Note: the PDK is modified. The flow below ran on IHP SG13G2 with a modified .lib file, in which the cells' delays, pin capacitances and power were randomly rescaled. The results are therefore not those of the original IHP SG13G2. The other PDK files (.lef, .gds, wire RC) are unchanged.

## config.mk

```make
export PLATFORM = ihp-sg13g2
export DESIGN_NAME = sort_loader_flat
export DESIGN_NICKNAME = d
export VERILOG_FILES = /design/src/rtl/sort_pkg.sv /design/src/rtl/sort_loader_if.sv /design/src/rtl/sort_loader.sv /design/src/flat_wrapper.sv
export SDC_FILE = /design/constraint.sdc
export NUM_CORES = 1
export LEC_CHECK = 0
export BUFFER_PORTS_ARGS = -buffer_cell sg13g2_buf_2
export CORE_UTILIZATION = 46
export CTS_CLUSTER_DIAMETER = 200
export DETAILED_ROUTE_END_ITERATION = 16
export LIB_FILES = /design/modified/sg13g2_stdcell_typ_1p20V_25C.lib
export PLACE_DENSITY = 0.76
export SYNTH_ARGS = -nofsm -noshare
export SYNTH_HDL_FRONTEND = slang
export SYNTH_SLANG_ARGS = --single-unit
```

## constraint.sdc

```tcl
create_clock -name clk -period 1.3 [get_ports clk]
set_input_delay 0.195 -clock clk [delete_from_list [all_inputs] [get_ports clk]]
set_output_delay 0.195 -clock clk [all_outputs]
set_load 0.02 [all_outputs]
```

## src/rtl/sort_pkg.sv

```systemverilog
// Shared constants and types for the five-input sorter and its loader.
package sort_pkg;
    localparam int NUM_W     = 6;
    localparam int FRAME_LEN = 5;

    typedef logic [NUM_W-1:0] num_t;

    typedef enum logic {FILL, HOLD} loader_state_e;
endpackage

```

## src/rtl/sort_loader_if.sv

```systemverilog
// Serial number input and parallel frame output of the sort loader.
interface sort_loader_if;
    import sort_pkg::*;

    logic in_valid;
    num_t in_data;
    logic in_ready;
    logic in_clear;
    logic out_valid;
    logic out_ready;
    num_t out_num0;
    num_t out_num1;
    num_t out_num2;
    num_t out_num3;
    num_t out_num4;

    modport master (
        output in_valid, in_data, in_clear, out_ready,
        input  in_ready, out_valid,
        input  out_num0, out_num1, out_num2, out_num3, out_num4
    );

    modport slave (
        input  in_valid, in_data, in_clear, out_ready,
        output in_ready, out_valid,
        output out_num0, out_num1, out_num2, out_num3, out_num4
    );
endinterface

```

## src/rtl/sort_loader.sv

```systemverilog
// Groups a serial 6-bit stream into registered 5-number frames for the sorter, held until accepted.
// Optional delivered-frame counter port frame_cnt is built when SORT_LOADER_CNT_EN is defined.
module sort_loader
    import sort_pkg::*;
(
    input  logic         clk,
    input  logic         rst_n,
    sort_loader_if.slave bus
`ifdef SORT_LOADER_CNT_EN
    ,
    output logic [7:0]   frame_cnt
`endif
);
    localparam logic [2:0] LAST_IDX = 3'(FRAME_LEN - 1);

    loader_state_e state, state_nxt;
    logic [2:0]    idx, idx_nxt;
    num_t          slots [FRAME_LEN];
    logic          slot_wr;
    logic          in_ready_int;
    logic          out_valid_int;

    always_ff @(posedge clk or negedge rst_n) begin
        if (!rst_n) begin
            state <= FILL;
            idx   <= '0;
        end else begin
            state <= state_nxt;
            idx   <= idx_nxt;
        end
    end

    // in_clear overrides every transfer and release, in both states.
    always_comb begin
        state_nxt     = state;
        idx_nxt       = idx;
        slot_wr       = 1'b0;
        in_ready_int  = 1'b0;
        out_valid_int = 1'b0;
        case (state)
            FILL: begin
                in_ready_int = 1'b1;
                if (bus.in_clear) begin
                    idx_nxt = '0;
                end else if (bus.in_valid) begin
                    slot_wr = 1'b1;
                    if (idx == LAST_IDX) begin
                        idx_nxt   = '0;
                        state_nxt = HOLD;
                    end else begin
                        idx_nxt = idx + 3'd1;
                    end
                end
            end
            HOLD: begin
                out_valid_int = 1'b1;
                if (bus.in_clear || bus.out_ready) begin
                    state_nxt = FILL;
                    idx_nxt   = '0;
                end
            end
            default: begin
                state_nxt = FILL;
                idx_nxt   = '0;
            end
        endcase
    end

    always_ff @(posedge clk or negedge rst_n) begin
        if (!rst_n) begin
            for (int i = 0; i < FRAME_LEN; i++) slots[i] <= '0;
        end else begin
            for (int i = 0; i < FRAME_LEN; i++) begin
                if (slot_wr && idx == 3'(i)) slots[i] <= bus.in_data;
            end
        end
    end

    assign bus.in_ready  = in_ready_int;
    assign bus.out_valid = out_valid_int;
    assign bus.out_num0  = slots[0];
    assign bus.out_num1  = slots[1];
    assign bus.out_num2  = slots[2];
    assign bus.out_num3  = slots[3];
    assign bus.out_num4  = slots[4];

`ifdef SORT_LOADER_CNT_EN
    // A frame dropped by in_clear is never counted as delivered.
    always_ff @(posedge clk or negedge rst_n) begin
        if (!rst_n) begin
            frame_cnt <= '0;
        end else if (out_valid_int && bus.out_ready && !bus.in_clear) begin
            frame_cnt <= frame_cnt + 8'd1;
        end
    end
`endif

    idx_in_range: assert property (@(posedge clk) disable iff (!rst_n) idx <= LAST_IDX);

endmodule

```

## src/flat_wrapper.sv

```systemverilog
// flat-port wrapper written by rule: the top's interface ports become plain ports
module sort_loader_flat import sort_pkg::*;
  (clk, rst_n, bus_in_valid, bus_in_data, bus_in_clear, bus_out_ready, bus_in_ready, bus_out_valid, bus_out_num0, bus_out_num1, bus_out_num2, bus_out_num3, bus_out_num4);
  sort_loader_if bus_i ();
  input  logic clk;
  input  logic rst_n;
  input wire logic [$bits(bus_i.in_valid)-1:0] bus_in_valid;
  input wire logic [$bits(bus_i.in_data)-1:0] bus_in_data;
  input wire logic [$bits(bus_i.in_clear)-1:0] bus_in_clear;
  input wire logic [$bits(bus_i.out_ready)-1:0] bus_out_ready;
  output wire logic [$bits(bus_i.in_ready)-1:0] bus_in_ready;
  output wire logic [$bits(bus_i.out_valid)-1:0] bus_out_valid;
  output wire logic [$bits(bus_i.out_num0)-1:0] bus_out_num0;
  output wire logic [$bits(bus_i.out_num1)-1:0] bus_out_num1;
  output wire logic [$bits(bus_i.out_num2)-1:0] bus_out_num2;
  output wire logic [$bits(bus_i.out_num3)-1:0] bus_out_num3;
  output wire logic [$bits(bus_i.out_num4)-1:0] bus_out_num4;
  assign bus_i.in_valid = bus_in_valid;
  assign bus_i.in_data = bus_in_data;
  assign bus_i.in_clear = bus_in_clear;
  assign bus_i.out_ready = bus_out_ready;
  assign bus_in_ready = bus_i.in_ready;
  assign bus_out_valid = bus_i.out_valid;
  assign bus_out_num0 = bus_i.out_num0;
  assign bus_out_num1 = bus_i.out_num1;
  assign bus_out_num2 = bus_i.out_num2;
  assign bus_out_num3 = bus_i.out_num3;
  assign bus_out_num4 = bus_i.out_num4;
  sort_loader u_core (.clk(clk), .rst_n(rst_n), .bus(bus_i));
endmodule
```

## ihp-sg13g2_excerpts/config.mk

```make
# From ihp-sg13g2/config.mk (excerpt)
# The design's config.mk overrides what is set with ?=.
export DONT_USE_CELLS += \
sg13g2_lgcp_1 \
sg13g2_sighold \
sg13g2_slgcp_1 \
sg13g2_dfrbp_2
export IO_PLACER_V ?= Metal2
export IO_PLACER_H ?= Metal3
export MIN_ROUTING_LAYER    ?= Metal2
export MAX_ROUTING_LAYER    ?= Metal5
```

## ihp-sg13g2_excerpts/tech.lef

```lef
# From ihp-sg13g2/lef/sg13g2_tech.lef (excerpt)
LAYER Metal1
  TYPE ROUTING ;
  DIRECTION HORIZONTAL ;
  PITCH 0.42 ;
  WIDTH 0.16 ;
END Metal1
LAYER Metal2
  TYPE ROUTING ;
  DIRECTION VERTICAL ;
  PITCH 0.48 ;
  WIDTH 0.20 ;
END Metal2
LAYER Metal3
  TYPE ROUTING ;
  DIRECTION HORIZONTAL ;
  PITCH 0.42 ;
  WIDTH 0.20 ;
END Metal3
LAYER Metal4
  TYPE ROUTING ;
  DIRECTION VERTICAL ;
  PITCH 0.48 ;
  WIDTH 0.20 ;
END Metal4
LAYER Metal5
  TYPE ROUTING ;
  DIRECTION HORIZONTAL ;
  PITCH 0.42 ;
  WIDTH 0.20 ;
END Metal5
# From ihp-sg13g2/lef/sg13g2_stdcell.lef (excerpt)
SITE CoreSite
  CLASS CORE ;
  SIZE 0.48 BY 3.78 ;
END CoreSite
```

## ihp-sg13g2_excerpts/setRC.tcl

```tcl
# From ihp-sg13g2/setRC.tcl (excerpt)
# Resistance in kohm and capacitance in pF, per um of wire. Final timing uses extracted values instead.
set_layer_rc -layer Metal2 -resistance 2.53519E-03 -capacitance 1.69121E-04
set_layer_rc -layer Metal3 -resistance 1.54329E-03 -capacitance 1.82832E-04
set_layer_rc -layer Metal4 -resistance 6.31424E-04 -capacitance 1.66454E-04
set_layer_rc -layer Metal5 -resistance 6.84051E-04 -capacitance 8.57431E-05
set_wire_rc -signal -resistance 2.07259E-03 -capacitance 1.73072E-04
set_wire_rc -clock -resistance 2.48603E-03 -capacitance 1.44812E-04
```

## ihp-sg13g2_excerpts/modified/cells.lib

```liberty
/* modified .lib (not the original values) */
/* An excerpt, not the whole library; the values are the modified ones that the flow read. It holds,
   for a selection of cell families, the type with the most instances after synthesis (run 1). Some
   cells of the worst setup path after synthesis (run 1) are included. Delay tables are given for
   some arcs of that path, cut to the rows and columns near its slews and loads. Of an arc's
   conditions, only those that set its delay on the path are kept. Further tables are examples, with
   their first few index points only. Other cells, attributes and tables are omitted. */
/* /design/modified/sg13g2_stdcell_typ_1p20V_25C.lib (modified) */
library (sg13g2_stdcell_typ_1p20V_25C) {
  delay_model : table_lookup;
  capacitive_load_unit (1,pf);
  leakage_power_unit : "1pW";
  time_unit : "1ns";
  voltage_unit : "1V";
  nom_voltage : 1.2;
  power_lut_template (POWER_7x7ds1) {
    variable_1 : input_transition_time;
    variable_2 : total_output_net_capacitance;
  }
  lu_table_template (TIMING_DELAY_7x7ds1) {
    variable_1 : input_net_transition;
    variable_2 : total_output_net_capacitance;
  }
  power_lut_template (passive_POWER_7x1ds1) {
    variable_1 : input_transition_time;
  }
  cell (sg13g2_a21o_1) {
    area : 12.7008;
    cell_leakage_power : 201.036;
    pin (X) {
      direction : "output";
      function : "((A1*A2)+B1)";
      timing () {
        related_pin : "A1";
        timing_sense : positive_unate;
        timing_type : combinational;
        cell_rise (TIMING_DELAY_7x7ds1) {
          index_1 ("0.0186, 0.0966, 0.174");
          index_2 ("0.001, 0.0234");
          values ( \
            "0.0872302, 0.163577", \
            "0.125974, 0.202456", \
            "0.153432, 0.231126" \
          );
        }
      }
    }
    pin (A1) {
      direction : "input";
      capacitance : 0.00230994;
      rise_capacitance : 0.00230348;
      fall_capacitance : 0.00231641;
    }
    pin (A2) {
      direction : "input";
      capacitance : 0.00238624;
      rise_capacitance : 0.00242368;
      fall_capacitance : 0.00234879;
    }
    pin (B1) {
      direction : "input";
      capacitance : 0.00223689;
      rise_capacitance : 0.00229157;
      fall_capacitance : 0.00218221;
    }
  }
  cell (sg13g2_and2_1) {
    area : 9.072;
    cell_leakage_power : 133.482;
    pin (X) {
      direction : "output";
      function : "(A*B)";
      timing () {
        related_pin : "A";
        timing_sense : positive_unate;
        timing_type : combinational;
        cell_rise (TIMING_DELAY_7x7ds1) {
          index_1 ("0.0186, 0.0966, 0.174");
          index_2 ("0.001, 0.0234, 0.039");
          values ( \
            "0.0709383, 0.144538, 0.1913", \
            "0.105381, 0.180022, 0.226703", \
            "0.127984, 0.203509, 0.250431" \
          );
        }
      }
    }
    pin (A) {
      direction : "input";
      capacitance : 0.00188149;
      rise_capacitance : 0.00188283;
      fall_capacitance : 0.00188015;
    }
    pin (B) {
      direction : "input";
      capacitance : 0.00187673;
      rise_capacitance : 0.00191623;
      fall_capacitance : 0.00183723;
    }
  }
  cell (sg13g2_buf_4) {
    area : 14.5152;
    cell_leakage_power : 320.486;
    pin (X) {
      direction : "output";
      function : "A";
      timing () {
        related_pin : "A";
        timing_sense : positive_unate;
        timing_type : combinational;
        cell_fall (TIMING_DELAY_7x7ds1) {
          index_1 ("0.0186, 0.0966, 0.174");
          index_2 ("0.001, 0.0936, 0.156");
          values ( \
            "0.0661913, 0.134245, 0.171783", \
            "0.105836, 0.174958, 0.212663", \
            "0.131997, 0.20333, 0.241001" \
          );
        }
      }
    }
    pin (A) {
      direction : "input";
      capacitance : 0.00403534;
      rise_capacitance : 0.00420653;
      fall_capacitance : 0.00386417;
    }
  }
  cell (sg13g2_dfrbpq_1) {
    area : 48.9888;
    cell_leakage_power : 546.252;
    pin (Q) {
      direction : "output";
      function : "IQ";
      timing () {
        related_pin : "CLK";
        timing_sense : non_unate;
        timing_type : rising_edge;
        cell_fall (TIMING_DELAY_7x7ds1) {
          index_1 ("0.0186, 0.0966, 0.174");
          index_2 ("0.0234, 0.039");
          values ( \
            "0.23003, 0.268104", \
            "0.271538, 0.309763", \
            "0.299318, 0.337501" \
          );
        }
      }
    }
    pin (CLK) {
      direction : "input";
      capacitance : 0.00268659;
      rise_capacitance : 0.00288027;
      fall_capacitance : 0.00246063;
      internal_power () {
        rise_power (passive_POWER_7x1ds1) {
          index_1 ("0.0186, 0.0966");
          values ( \
            "0.0118201, 0.0114067" \
          );
        }
      }
    }
    pin (D) {
      direction : "input";
      capacitance : 0.00137703;
      rise_capacitance : 0.00136724;
      fall_capacitance : 0.00138683;
    }
    pin (RESET_B) {
      direction : "input";
      capacitance : 0.00493406;
      rise_capacitance : 0.00494369;
      fall_capacitance : 0.00492603;
    }
    ff (IQ,IQN) {
      clear : "RESET_B'";
      clocked_on : "CLK";
      next_state : "D";
    }
  }
  cell (sg13g2_inv_1) {
    area : 5.4432;
    cell_leakage_power : 76.8639;
    pin (Y) {
      direction : "output";
      function : "!(A)";
      timing () {
        related_pin : "A";
        timing_sense : negative_unate;
        timing_type : combinational;
        cell_rise (TIMING_DELAY_7x7ds1) {
          index_1 ("0.0186, 0.0966, 0.174");
          index_2 ("0.001, 0.0234");
          values ( \
            "0.0232381, 0.0959335", \
            "0.0450117, 0.143938", \
            "0.055889, 0.181964" \
          );
        }
      }
    }
    pin (A) {
      direction : "input";
      capacitance : 0.00223661;
      rise_capacitance : 0.00227698;
      fall_capacitance : 0.00219625;
    }
  }
  cell (sg13g2_mux2_1) {
    area : 18.144;
    cell_leakage_power : 273.436;
    pin (X) {
      direction : "output";
      function : "(!S*A0)+(S*A1)";
      timing () {
        related_pin : "S";
        timing_sense : negative_unate;
        timing_type : combinational;
        when : "(A0 * !A1)";
        cell_rise (TIMING_DELAY_7x7ds1) {
          index_1 ("0.0186, 0.0966");
          index_2 ("0.001, 0.0234");
          values ( \
            "0.157164, 0.251333", \
            "0.202454, 0.296764" \
          );
        }
      }
      internal_power () {
        related_pin : "S";
        rise_power (POWER_7x7ds1) {
          index_1 ("0.0186, 0.0966");
          index_2 ("0.001, 0.0234, 0.039");
          values ( \
            "0.0123444, 0.012862, 0.0128994", \
            "0.0122202, 0.0127116, 0.012791" \
          );
        }
      }
    }
    pin (A0) {
      direction : "input";
      capacitance : 0.00219663;
      rise_capacitance : 0.00223018;
      fall_capacitance : 0.00216308;
    }
    pin (A1) {
      direction : "input";
      capacitance : 0.00227884;
      rise_capacitance : 0.00231225;
      fall_capacitance : 0.00224543;
    }
    pin (S) {
      direction : "input";
      capacitance : 0.00398974;
      rise_capacitance : 0.00402631;
      fall_capacitance : 0.00395318;
    }
  }
  cell (sg13g2_nand2_2) {
    area : 10.8864;
    cell_leakage_power : 197.532;
    pin (Y) {
      direction : "output";
      function : "!(A*B)";
    }
    pin (A) {
      direction : "input";
      capacitance : 0.00458513;
      rise_capacitance : 0.00466106;
      fall_capacitance : 0.0045092;
    }
    pin (B) {
      direction : "input";
      capacitance : 0.00468477;
      rise_capacitance : 0.00488089;
      fall_capacitance : 0.00448864;
    }
  }
  cell (sg13g2_nand2b_2) {
    area : 14.5152;
    pin (Y) {
      direction : "output";
      function : "!(!A_N*B)";
      timing () {
        related_pin : "A_N";
        timing_sense : positive_unate;
        timing_type : combinational;
        cell_fall (TIMING_DELAY_7x7ds1) {
          index_1 ("0.0966, 0.174");
          index_2 ("0.001, 0.0468");
          values ( \
            "0.208058, 0.385273", \
            "0.252516, 0.431912" \
          );
        }
      }
    }
    pin (A_N) {
      direction : "input";
      capacitance : 0.00180374;
      rise_capacitance : 0.00183031;
      fall_capacitance : 0.00177717;
    }
    pin (B) {
      direction : "input";
      capacitance : 0.00460484;
      rise_capacitance : 0.00468087;
      fall_capacitance : 0.00452881;
    }
  }
  cell (sg13g2_nand3_1) {
    area : 9.072;
    pin (Y) {
      direction : "output";
      function : "!(A*B*C)";
      timing () {
        related_pin : "C";
        timing_sense : negative_unate;
        timing_type : combinational;
        cell_fall (TIMING_DELAY_7x7ds1) {
          index_1 ("0.174, 0.3294");
          index_2 ("0.001, 0.0234");
          values ( \
            "0.169811, 0.425311", \
            "0.209523, 0.502229" \
          );
        }
      }
    }
    pin (A) {
      direction : "input";
      capacitance : 0.00236141;
      rise_capacitance : 0.00239091;
      fall_capacitance : 0.00233192;
    }
    pin (B) {
      direction : "input";
      capacitance : 0.00246778;
      rise_capacitance : 0.00255423;
      fall_capacitance : 0.00238134;
    }
    pin (C) {
      direction : "input";
      capacitance : 0.00244292;
      rise_capacitance : 0.00254221;
      fall_capacitance : 0.00234363;
    }
  }
  cell (sg13g2_nor2_1) {
    area : 7.2576;
    cell_leakage_power : 93.7036;
    pin (Y) {
      direction : "output";
      function : "!(A+B)";
      internal_power () {
        related_pin : "B";
        rise_power (POWER_7x7ds1) {
          index_1 ("0.0186, 0.0966");
          index_2 ("0.001, 0.0234");
          values ( \
            "0.00326349, 0.00387389", \
            "0.00314161, 0.00350383" \
          );
        }
      }
    }
    pin (A) {
      direction : "input";
      capacitance : 0.00237173;
      rise_capacitance : 0.0023495;
      fall_capacitance : 0.00239396;
    }
    pin (B) {
      direction : "input";
      capacitance : 0.00227687;
      rise_capacitance : 0.00233436;
      fall_capacitance : 0.00221937;
    }
  }
  cell (sg13g2_nor3_2) {
    area : 16.3296;
    pin (Y) {
      direction : "output";
      function : "!(A+B+C)";
      timing () {
        related_pin : "C";
        timing_sense : negative_unate;
        timing_type : combinational;
        cell_rise (TIMING_DELAY_7x7ds1) {
          index_1 ("0.0186, 0.0966, 0.174");
          index_2 ("0.001, 0.0468");
          values ( \
            "0.0708358, 0.387895", \
            "0.106377, 0.432744", \
            "0.1282, 0.479575" \
          );
        }
      }
    }
    pin (A) {
      direction : "input";
      capacitance : 0.00449256;
      rise_capacitance : 0.00444125;
      fall_capacitance : 0.00454387;
    }
    pin (B) {
      direction : "input";
      capacitance : 0.0044864;
      rise_capacitance : 0.00448512;
      fall_capacitance : 0.00448768;
    }
    pin (C) {
      direction : "input";
      capacitance : 0.00434604;
      rise_capacitance : 0.00447966;
      fall_capacitance : 0.00421242;
    }
  }
  cell (sg13g2_o21ai_1) {
    area : 9.072;
    cell_leakage_power : 163.366;
    pin (Y) {
      direction : "output";
      function : "!((A1+A2)*B1)";
      timing () {
        related_pin : "A1";
        timing_sense : negative_unate;
        timing_type : combinational;
        cell_rise (TIMING_DELAY_7x7ds1) {
          index_1 ("0.0186, 0.0966");
          index_2 ("0.001, 0.0234, 0.039");
          values ( \
            "0.0975886, 0.326495, 0.483237", \
            "0.139209, 0.373807, 0.530961" \
          );
        }
      }
    }
    pin (A1) {
      direction : "input";
      capacitance : 0.0034727;
      rise_capacitance : 0.00356811;
      fall_capacitance : 0.00337729;
    }
    pin (A2) {
      direction : "input";
      capacitance : 0.00344082;
      rise_capacitance : 0.00363337;
      fall_capacitance : 0.00324827;
    }
    pin (B1) {
      direction : "input";
      capacitance : 0.00330592;
      rise_capacitance : 0.00339861;
      fall_capacitance : 0.00321323;
    }
  }
}
```

(results with the modified .lib)
==> Word-level counts from Yosys, hierarchy flattened <==
Index checks and enable logic that the tools add are counted.
{ "totals": {"regBits": 34, "in_bits": 11, "word_cells": 38} }
{ "op_classes": {"add_sub_neg": 1, "n_eq_ne": 6, "n_mux": 15, "bitwise_logic": 1, "reduce_logical": 8} }
{ "ops": {"columns": ["cell", "n"], "rows": [
  ["$mux 3", 4],
  ["$mux 1", 9],
  ["$eq 3x2->1 const B", 2],
  ["$pmux 3 s2", 1],
  ["$logic_and 1x1->1", 5],
  ["$add 3x1->3 const B", 1],
  ["$eq 3x1->1 const B", 1],
  ["$eq 3x3->1 const B", 1],
  ["$logic_not 3->1", 1],
  ["$ne 3x3->1 const B", 1],
  ["$ne 2x2->1 const B", 1],
  ["$pmux 1 s2", 1],
  ["$reduce_and 2->1", 1],
  ["$logic_or 1x1->1", 1],
  ["$not 1->1", 1]
]} }

==> Longest topological paths before layout <==
Gate-level depths: netlist (run 1).
{ "depth": {"depth_word": 5, "mapped_depth": 5} }

==> Least setup slack after synthesis (run 1) <==
Ideal clock, no wire load.
{ "synth_path": {"kind": "register to register", "from": "register u_core.state", "to": "register u_core.slots, in the netlist u_core.bus.out_num3[0]", "setup_ns": 0.135, "arrival_time_ns": 1.255, "t_required_ns": 1.165, "path_slack_ns": -0.089, "path_stages_with_launch": 6, "path_buffers": 1, "synth_period_minus_slack_ns": 1.389, "cell_sequence": "dfrbpq_1 nand2b_2 nor3_2 nand3_1 buf_4 mux2_1"} }
{ "synth_between": {"elab_chain_cells": 2} }
{ "synth_lines": {"columns": ["element", "line_no", "text"], "rows": [
  ["from (decl)", "sort_loader.sv:16", "loader_state_e state, state_nxt;"],
  ["from (signal assigned)", "sort_loader.sv:28", "state <= state_nxt;"],
  ["$mux 1", "sort_loader.sv:40", "case (state)"],
  ["$logic_and 1x1->1", "sort_loader.sv:74", "if (slot_wr && idx == 3'(i)) slots[i] <= bus.in_data;"],
  ["to (signal, indexed assignment)", "sort_loader.sv:74", null],
  ["to (decl)", "sort_loader.sv:18", "num_t slots [FRAME_LEN];"]
]} }
Every way passes these cells.
A chain may end at the register's enable or synchronous reset.

==> Worst setup path in the final report (run 1) <==
{ "layout_path": {"from": "register u_core.state", "to": "register u_core.slots, in the netlist u_core.bus.out_num3[1]"} }
The elaborated chain is that of the path after synthesis.

==> Cells and area after synthesis (run 1), for the excerpt's cell types <==
{ "synth_cells_by_type": {"columns": ["cell_type", "n", "total_area_um2"], "rows": [
  ["dfrbpq_1", 34, 1665.6],
  ["mux2_1", 30, 544.3],
  ["nor2_1", 6, 43.5],
  ["o21ai_1", 4, 36.3],
  ["inv_1", 4, 21.8],
  ["nand2_2", 3, 32.7],
  ["a21o_1", 2, 25.4],
  ["nand3_1", 2, 18.1],
  ["nor3_2", 1, 16.3],
  ["buf_4", 1, 14.5],
  ["nand2b_2", 1, 14.5],
  ["and2_1", 1, 9.1],
  ["other types (6)", 9, 90.6],
  ["all cells", 98, 2532.8]
]} }

==> Cell delays on the worst setup path before layout (run 1) <==
Ideal clock, no wire load.
{ "synth_path_start": {"kind": "register to register", "launch_clock_arrival_ns": 0.0000} }
{ "synth_path_arcs": {"columns": ["cell_type", "arc", "edges", "input_slew_ns", "fanout", "output_load_pF", "cell_delay_ns"], "rows": [
  ["dfrbpq_1", "CLK->Q", "rise->fall", 0.0000, 8, 0.0376, 0.2549],
  ["nand2b_2", "A_N->Y", "fall->fall", 0.1331, 4, 0.0108, 0.2674],
  ["nor3_2", "C->Y", "fall->rise", 0.0841, 4, 0.0168, 0.2124],
  ["nand3_1", "C->Y", "rise->fall", 0.2240, 1, 0.0039, 0.2168],
  ["buf_4", "A->X", "fall->fall", 0.1259, 6, 0.0237, 0.1329],
  ["mux2_1", "S->X", "fall->rise", 0.0387, 1, 0.0014, 0.1704]
]} }
{ "synth_capture": {"arrival_time_ns": 1.2547, "t_required_ns": 1.1654, "path_slack_ns": -0.0892} }

(results with the modified .lib)
==> results of run 1 <==
[how the worst max path moves through the flow]
stage	start	end	slack (ps)
after floorplan	u_core.state	u_core.bus.out_num3[0]	-40
after global placement	bus_in_valid	u_core.bus.out_num3[4]	7
after detailed placement	bus_in_valid	u_core.bus.out_num3[1]	-90
after CTS	u_core.state	u_core.bus.out_num3[1]	10
after global routing	u_core.state	u_core.bus.out_num3[5]	-160
final	u_core.state	u_core.bus.out_num3[1]	-60
[final cells by class]
| cell class | instances | area [sq um] |
|---|---|---|
| Fill cell | 255 | 2030 |
| Sequential cell | 34 | 1670 |
| Clock buffer | 15 | 185 |
| Inverter | 4 | 21.8 |
| Multi-Input combinational cell | 58 | 827 |
| Timing Repair Buffer | 59 | 570 |
| Clock inverter | 1 | 5.44 |
[kinds of logic after synthesis]
logic type             share of synthesized area
muxes                                      0.215
DFF                                        0.658
AOI/OAI and AO/OA                         0.0365
buffers and inverters                     0.0172
and+or+nand+nor                           0.0738
[Yosys cell counts, drive strengths merged (2+ instances only)]
| cell | instances |
|---|---|
| mux2 | 30 |
| nand2b | 3 |
| nand3 | 2 |
| buf | 2 |
| inv | 4 |
| dfrbpq | 34 |
| o21ai | 4 |
| nor2 | 6 |
| a21o | 2 |
| a22oi | 2 |
| nand3b | 2 |
| nand2 | 3 |
[stage by stage]
| stage | setup TNS, ps | total power [W] | utilization |
|---|---|---|---|
| 6_report | -536 | 0.00300 | 0.617 |
| 5_1_grt | -2280 | 0.00311 | 0.617 |
| 4_1_cts | 0 | 0.00302 | 0.605 |
| 3_5_place_dp | -1220 | 0.00235 | 0.566 |
| 3_3_place_gp | 0 | 0.00234 | 0.566 |
| 2_1_floorplan | -561 | 0.00210 | - |
[layer usage]
layer,GRT usage,vias up
Metal1,-,513
Metal2,0.160,455
Metal3,0.0951,12
Metal4,0,2
Metal5,0,-
[sequential cells by signal, indices dropped and copies added (netlist names)]
register / count
u_core.bus.out_num1: 6
u_core.idx: 3
u_core.state: 1
u_core.bus.out_num4: 6
u_core.bus.out_num2: 6
u_core.bus.out_num0: 6
u_core.bus.out_num3: 6
[power by group]
group | switching (W) | internal, W
combinational | 0.000221 | 0.000267
sequential | 0.0000640 | 0.00178
clock | 0.000258 | 0.000416
[repair_timing]
| item | 4_1_cts | 5_1_grt |
|---|---|---|
| gates resized for setup | 1 | 10 |
| pin swaps | 1 | 2 |
| setup buffers | 2 | 1 |
| endpoints found under the setup margin | 24 | 31 |
==> results.tsv, run 1 <==
metric	value	unit
timing.rr.end	u_core.bus.out_num3[1]	
crit_family	simple AND/OR/NAND/NOR gates	
cp_num_buf_inv	2	
min_delay_worst_endpoint	u_core.idx[2]	
grt_pass1_vias	1051	
taps	0	
violations	setup timing	
drv_fanout	0	
ys_top_cells_by_area	dfrbpq_1, mux2_1, nor2_1	
rsz0062_at_grt	true	
drtIter0Drc	114	
grt_pass1_wl	7710	um
clkTransAtPathRegs	50	ps
clock_sinks	34	
via_per_inst	5.74	
ys_ff_latch	34	
ctsHoldBuffers	0	
place_inst	152	
grt_remaining_overflow	0	
start_util	0.477	
antenna_found_initial	0	
dr.pass1.iters	4	
finClkSkew	6.93	ps
grt_usage	0.0616	
top_layer	Metal5	
crit_required	1400	ps
timing.final.ws_setup	-63.4	ps
critPathKind	reg -> reg	
max-slew-margin-rel	0.908	
slowest_delay	210	ps
fp.dieW	109	um
pin_count	43	
portBuffers	42	
mostFrequentLayoutCells	buf_2, dfrbpq_1, mux2_1, buf_4, buf_1	
grt_max_degree	9	
hp-start	bus_in_clear	
reg2reg_slack	-60	ps
syn_area_per_cell	25.8	sq um
clk_latency	240	ps
pre_cts_slack	-89.3	ps
ys_warn_count	1	
syn_area	0.00253	sq mm
hold_viol_final	0	
metal2Wirelength	2740	um
drive_gt1_frac	0.439	
drcViolationCount	0	
dieHeight	109	um
final_common_cell	buf_2	
cts_tree	built	
hold_path_depth	2	
finalSetupViolations	18	
clock_path_buffers	2	
placementRows	19	
n_antenna_cell	0	
crit_fanout	4	
htree_levels	3	
r2r-start	u_core.state	
design_area	0.00328	sq mm
drt_wl_total	4980	um
cp_num_cells	6	
power_per_cell_area	916	mW/mm^2
ir_drop	2850	uV
cts-root-buf	buf_4	
cp-end-kind	register	
outcome	finished with violations	
worstPathCellList	nand2b_2 > nor3_2 > nand3_1 > buf_2 > buf_8 > mux2_1	
wl_per_cell	29.1	um
core_area	0.00531	sq mm
final_cells	171	
ys_types	18	
fin_crit_sh	1.05	
ant_nets	0	
netlist.area_leader.share	0.658	
hpwl	3770	um
layout_min_cycle_time	1360	ps
placed_area	0.00300	sq mm
metal3WireLength	2200	um
drv_slew	0	
layout.nets	177	
synth-seq-area-share	0.658	
hold_path.class	in -> reg	
die-area	0.0119	sq mm
slowest_stage	dfrbpq_2	
max_slew.worst_pin.slew	229	ps
ff2ff_path_depth	6	
synth_cells	98	
synth_ff_type	dfrbpq_1	
p_leak	122	nW
timing.fmax	733	MHz
crit_arrival	1460	ps
syn_nets	109	
cts_buffers	9	
start_kind	register	
cap_violations	0	
via_count	982	
route.metal4.wl	30	um
area_delta_synth_final	29.4	%
yosysTopAreaCell	dfrbpq_1	
place_congestion	0.510	
hold_ws	137	ps
No activity file was read; power rests on OpenSTA's default activity.
==> run 2, diff against run 1 <==
==> constraint.sdc (replaced) <==
create_clock -name clk -period 1.3 [get_ports clk]
set_input_delay 0.065 -clock clk [delete_from_list [all_inputs] [get_ports clk]]
set_output_delay 0.065 -clock clk [all_outputs]
set_load 0.02 [all_outputs]
(results with the modified .lib)
==> results.tsv, run 2 (synthesis gave the netlist of run 1 again) <==
metric	value	unit	change
finalSetupViolations	0		was 18
fill_cells	257		was 255
drive_gt1_frac	0.412		was 0.439
grt_usage	0.0576		was 0.0616
clk_latency	230	ps	was 240 ps
cts_tree	built		unchanged
core_area	0.00531	sq mm	unchanged
clkTransAtPathRegs	40	ps	was 50 ps
power_per_cell_area	918	mW/mm^2	was 916 mW/mm^2
start_kind	register		unchanged
grt_pass1_wl	7350	um	was 7710 um
cts_buffers	9		unchanged
crit_fanout	4		unchanged
cp-end-kind	register		unchanged
p_leak	123	nW	was 122 nW
multi_input_area	824	sq um	was 827 sq um
fin_crit_sh	0.984		was 1.05
final_common_cell	buf_2		unchanged
startpoint	u_core.state		unchanged
timing.final.ws_setup	20.3	ps	was -63.4 ps
pin_count	43		unchanged
crit_arrival	1380	ps	was 1460 ps
seqCellArea	0.00167	sq mm	unchanged
cts-root-buf	buf_4		unchanged
r2r-start	u_core.state		unchanged
drv_slew	0		unchanged
layout_min_cycle_time	1280	ps	was 1360 ps
finClkSkew	2.78	ps	was 6.93 ps
clock_path_buffers	2		unchanged
ant_nets	0		unchanged
rsz0062_at_grt	true		unchanged
drt_wl_total	4640	um	was 4980 um
clock_sinks	34		unchanged
hpwl	3610	um	was 3770 um
die-area	0.0119	sq mm	unchanged
place_congestion	0.511		was 0.510
grt_remaining_overflow	0		unchanged
start_util	0.477		unchanged
n_antenna_cell	0		unchanged
drcViolationCount	0		unchanged
drv_fanout	0		unchanged
mostFrequentLayoutCells	buf_2, dfrbpq_1, mux2_1, buf_4, buf_1		unchanged
via_per_inst	5.73		was 5.74
dieHeight	109	um	unchanged
ir_drop	5730	uV	was 2850 uV
taps	0		unchanged
htree_levels	3		unchanged
cap_violations	0		unchanged
pre_cts_slack	-63.7	ps	was -89.3 ps
layout.nets	177		unchanged
area_delta_synth_final	28.3	%	was 29.4%
outcome	finished, final reports clean		was finished with violations
drtIter0Drc	70		was 114
wl_per_cell	27.3	um	was 29.1 um
critPathKind	reg -> reg		unchanged
grt_max_degree	9		unchanged
crit_required	1400	ps	about the same
portBuffers	42		unchanged
max_slew.worst_pin.slew	232	ps	was 229 ps
placementRows	19		unchanged
grt_pass1_vias	1071		was 1051
max-slew-margin-rel	0.908		about the same
crit_end	u_core.bus.out_num3[1]		unchanged
timing.rr.end	u_core.bus.out_num3[1]		unchanged
fp.dieW	109	um	unchanged
antenna_found_initial	0		unchanged
dr.pass1.iters	4		unchanged
hold_path.class	in -> async		was in -> reg
ff2ff_path_depth	5		was 6
hold_ws	77.6	ps	was 137 ps
reg2reg_slack	20	ps	was -60 ps
timing.fmax	781	MHz	was 733 MHz
via_count	974		was 982
hold_viol_final	0		unchanged
run 2: worst min path at each step:
stage | startpoint | to | slack (ps) | cells past startpoint
5_1_grt | rst_n | u_core.bus.out_num4[4] | 70 | 1
4_1_cts | rst_n | u_core.bus.out_num4[4] | 70 | 1
6_report | rst_n | u_core.bus.out_num2[4] | 80 | 1
3_3_place_gp | bus_in_clear | u_core.idx[2] | 240 | 2
3_5_place_dp | bus_in_clear | u_core.idx[2] | 250 | 2
2_1_floorplan | bus_in_clear | u_core.idx[2] | 120 | 1
run 2: per-layer routing:
metal   routed length (um)  up-vias  track usage
Metal5                   0        -            0
Metal4                  38        0            0
Metal3                2130       12       0.0933
Metal2                2470      445        0.144
Metal1                   -      517            -
run 2: repair_timing:
item / 4_1_cts / 5_1_grt
setup buffers: 2 / 1
gates resized for setup: 3 / 3
endpoints found under the setup margin: 20 / 24
endpoints found under the hold margin: 1 / 0
pin swaps: 1 / 0
hold buffers: 1 / 0
run 2: worst max-delay path, cell delays in order (launching register included):
cell and delay [ps]:
dfrbpq_2 210, nand2b_2 200, nor3_2 150, nand3_1 210, buf_2 170, mux2_1 200
run 2: area by class of cell:
| class | count | area share |
|---|---|---|
| Multi-Input combinational cell | 58 | 0.253 |
| Sequential cell | 34 | 0.513 |
| Inverter | 4 | 0.00670 |
| Clock buffer | 15 | 0.0570 |
| Timing Repair Buffer | 59 | 0.170 |
run 2: through the flow:
| stage | setup TNS [ps] | std cells | utilization | total power, W | cell area [sq um] |
|---|---|---|---|---|---|
| final | 0 | 170 | 0.612 | 0.00298 | 3250 |
| after global routing | -263 | 170 | 0.612 | 0.00310 | 3250 |
| after CTS | 0 | 170 | 0.608 | 0.00301 | 3230 |
| after detailed placement | -486 | 152 | 0.565 | 0.00235 | 3000 |
| after global placement | 0 | 152 | 0.565 | 0.00234 | 3000 |
| after floorplan | -561 | 98 | - | 0.00210 | 2530 |
run 2: power by group:
group | switching [W] | internal (W) | total (W)
clock network | 0.000245 | 0.000412 | 0.000657
logic | 0.000219 | 0.000267 | 0.000486
registers | 0.0000629 | 0.00178 | 0.00184
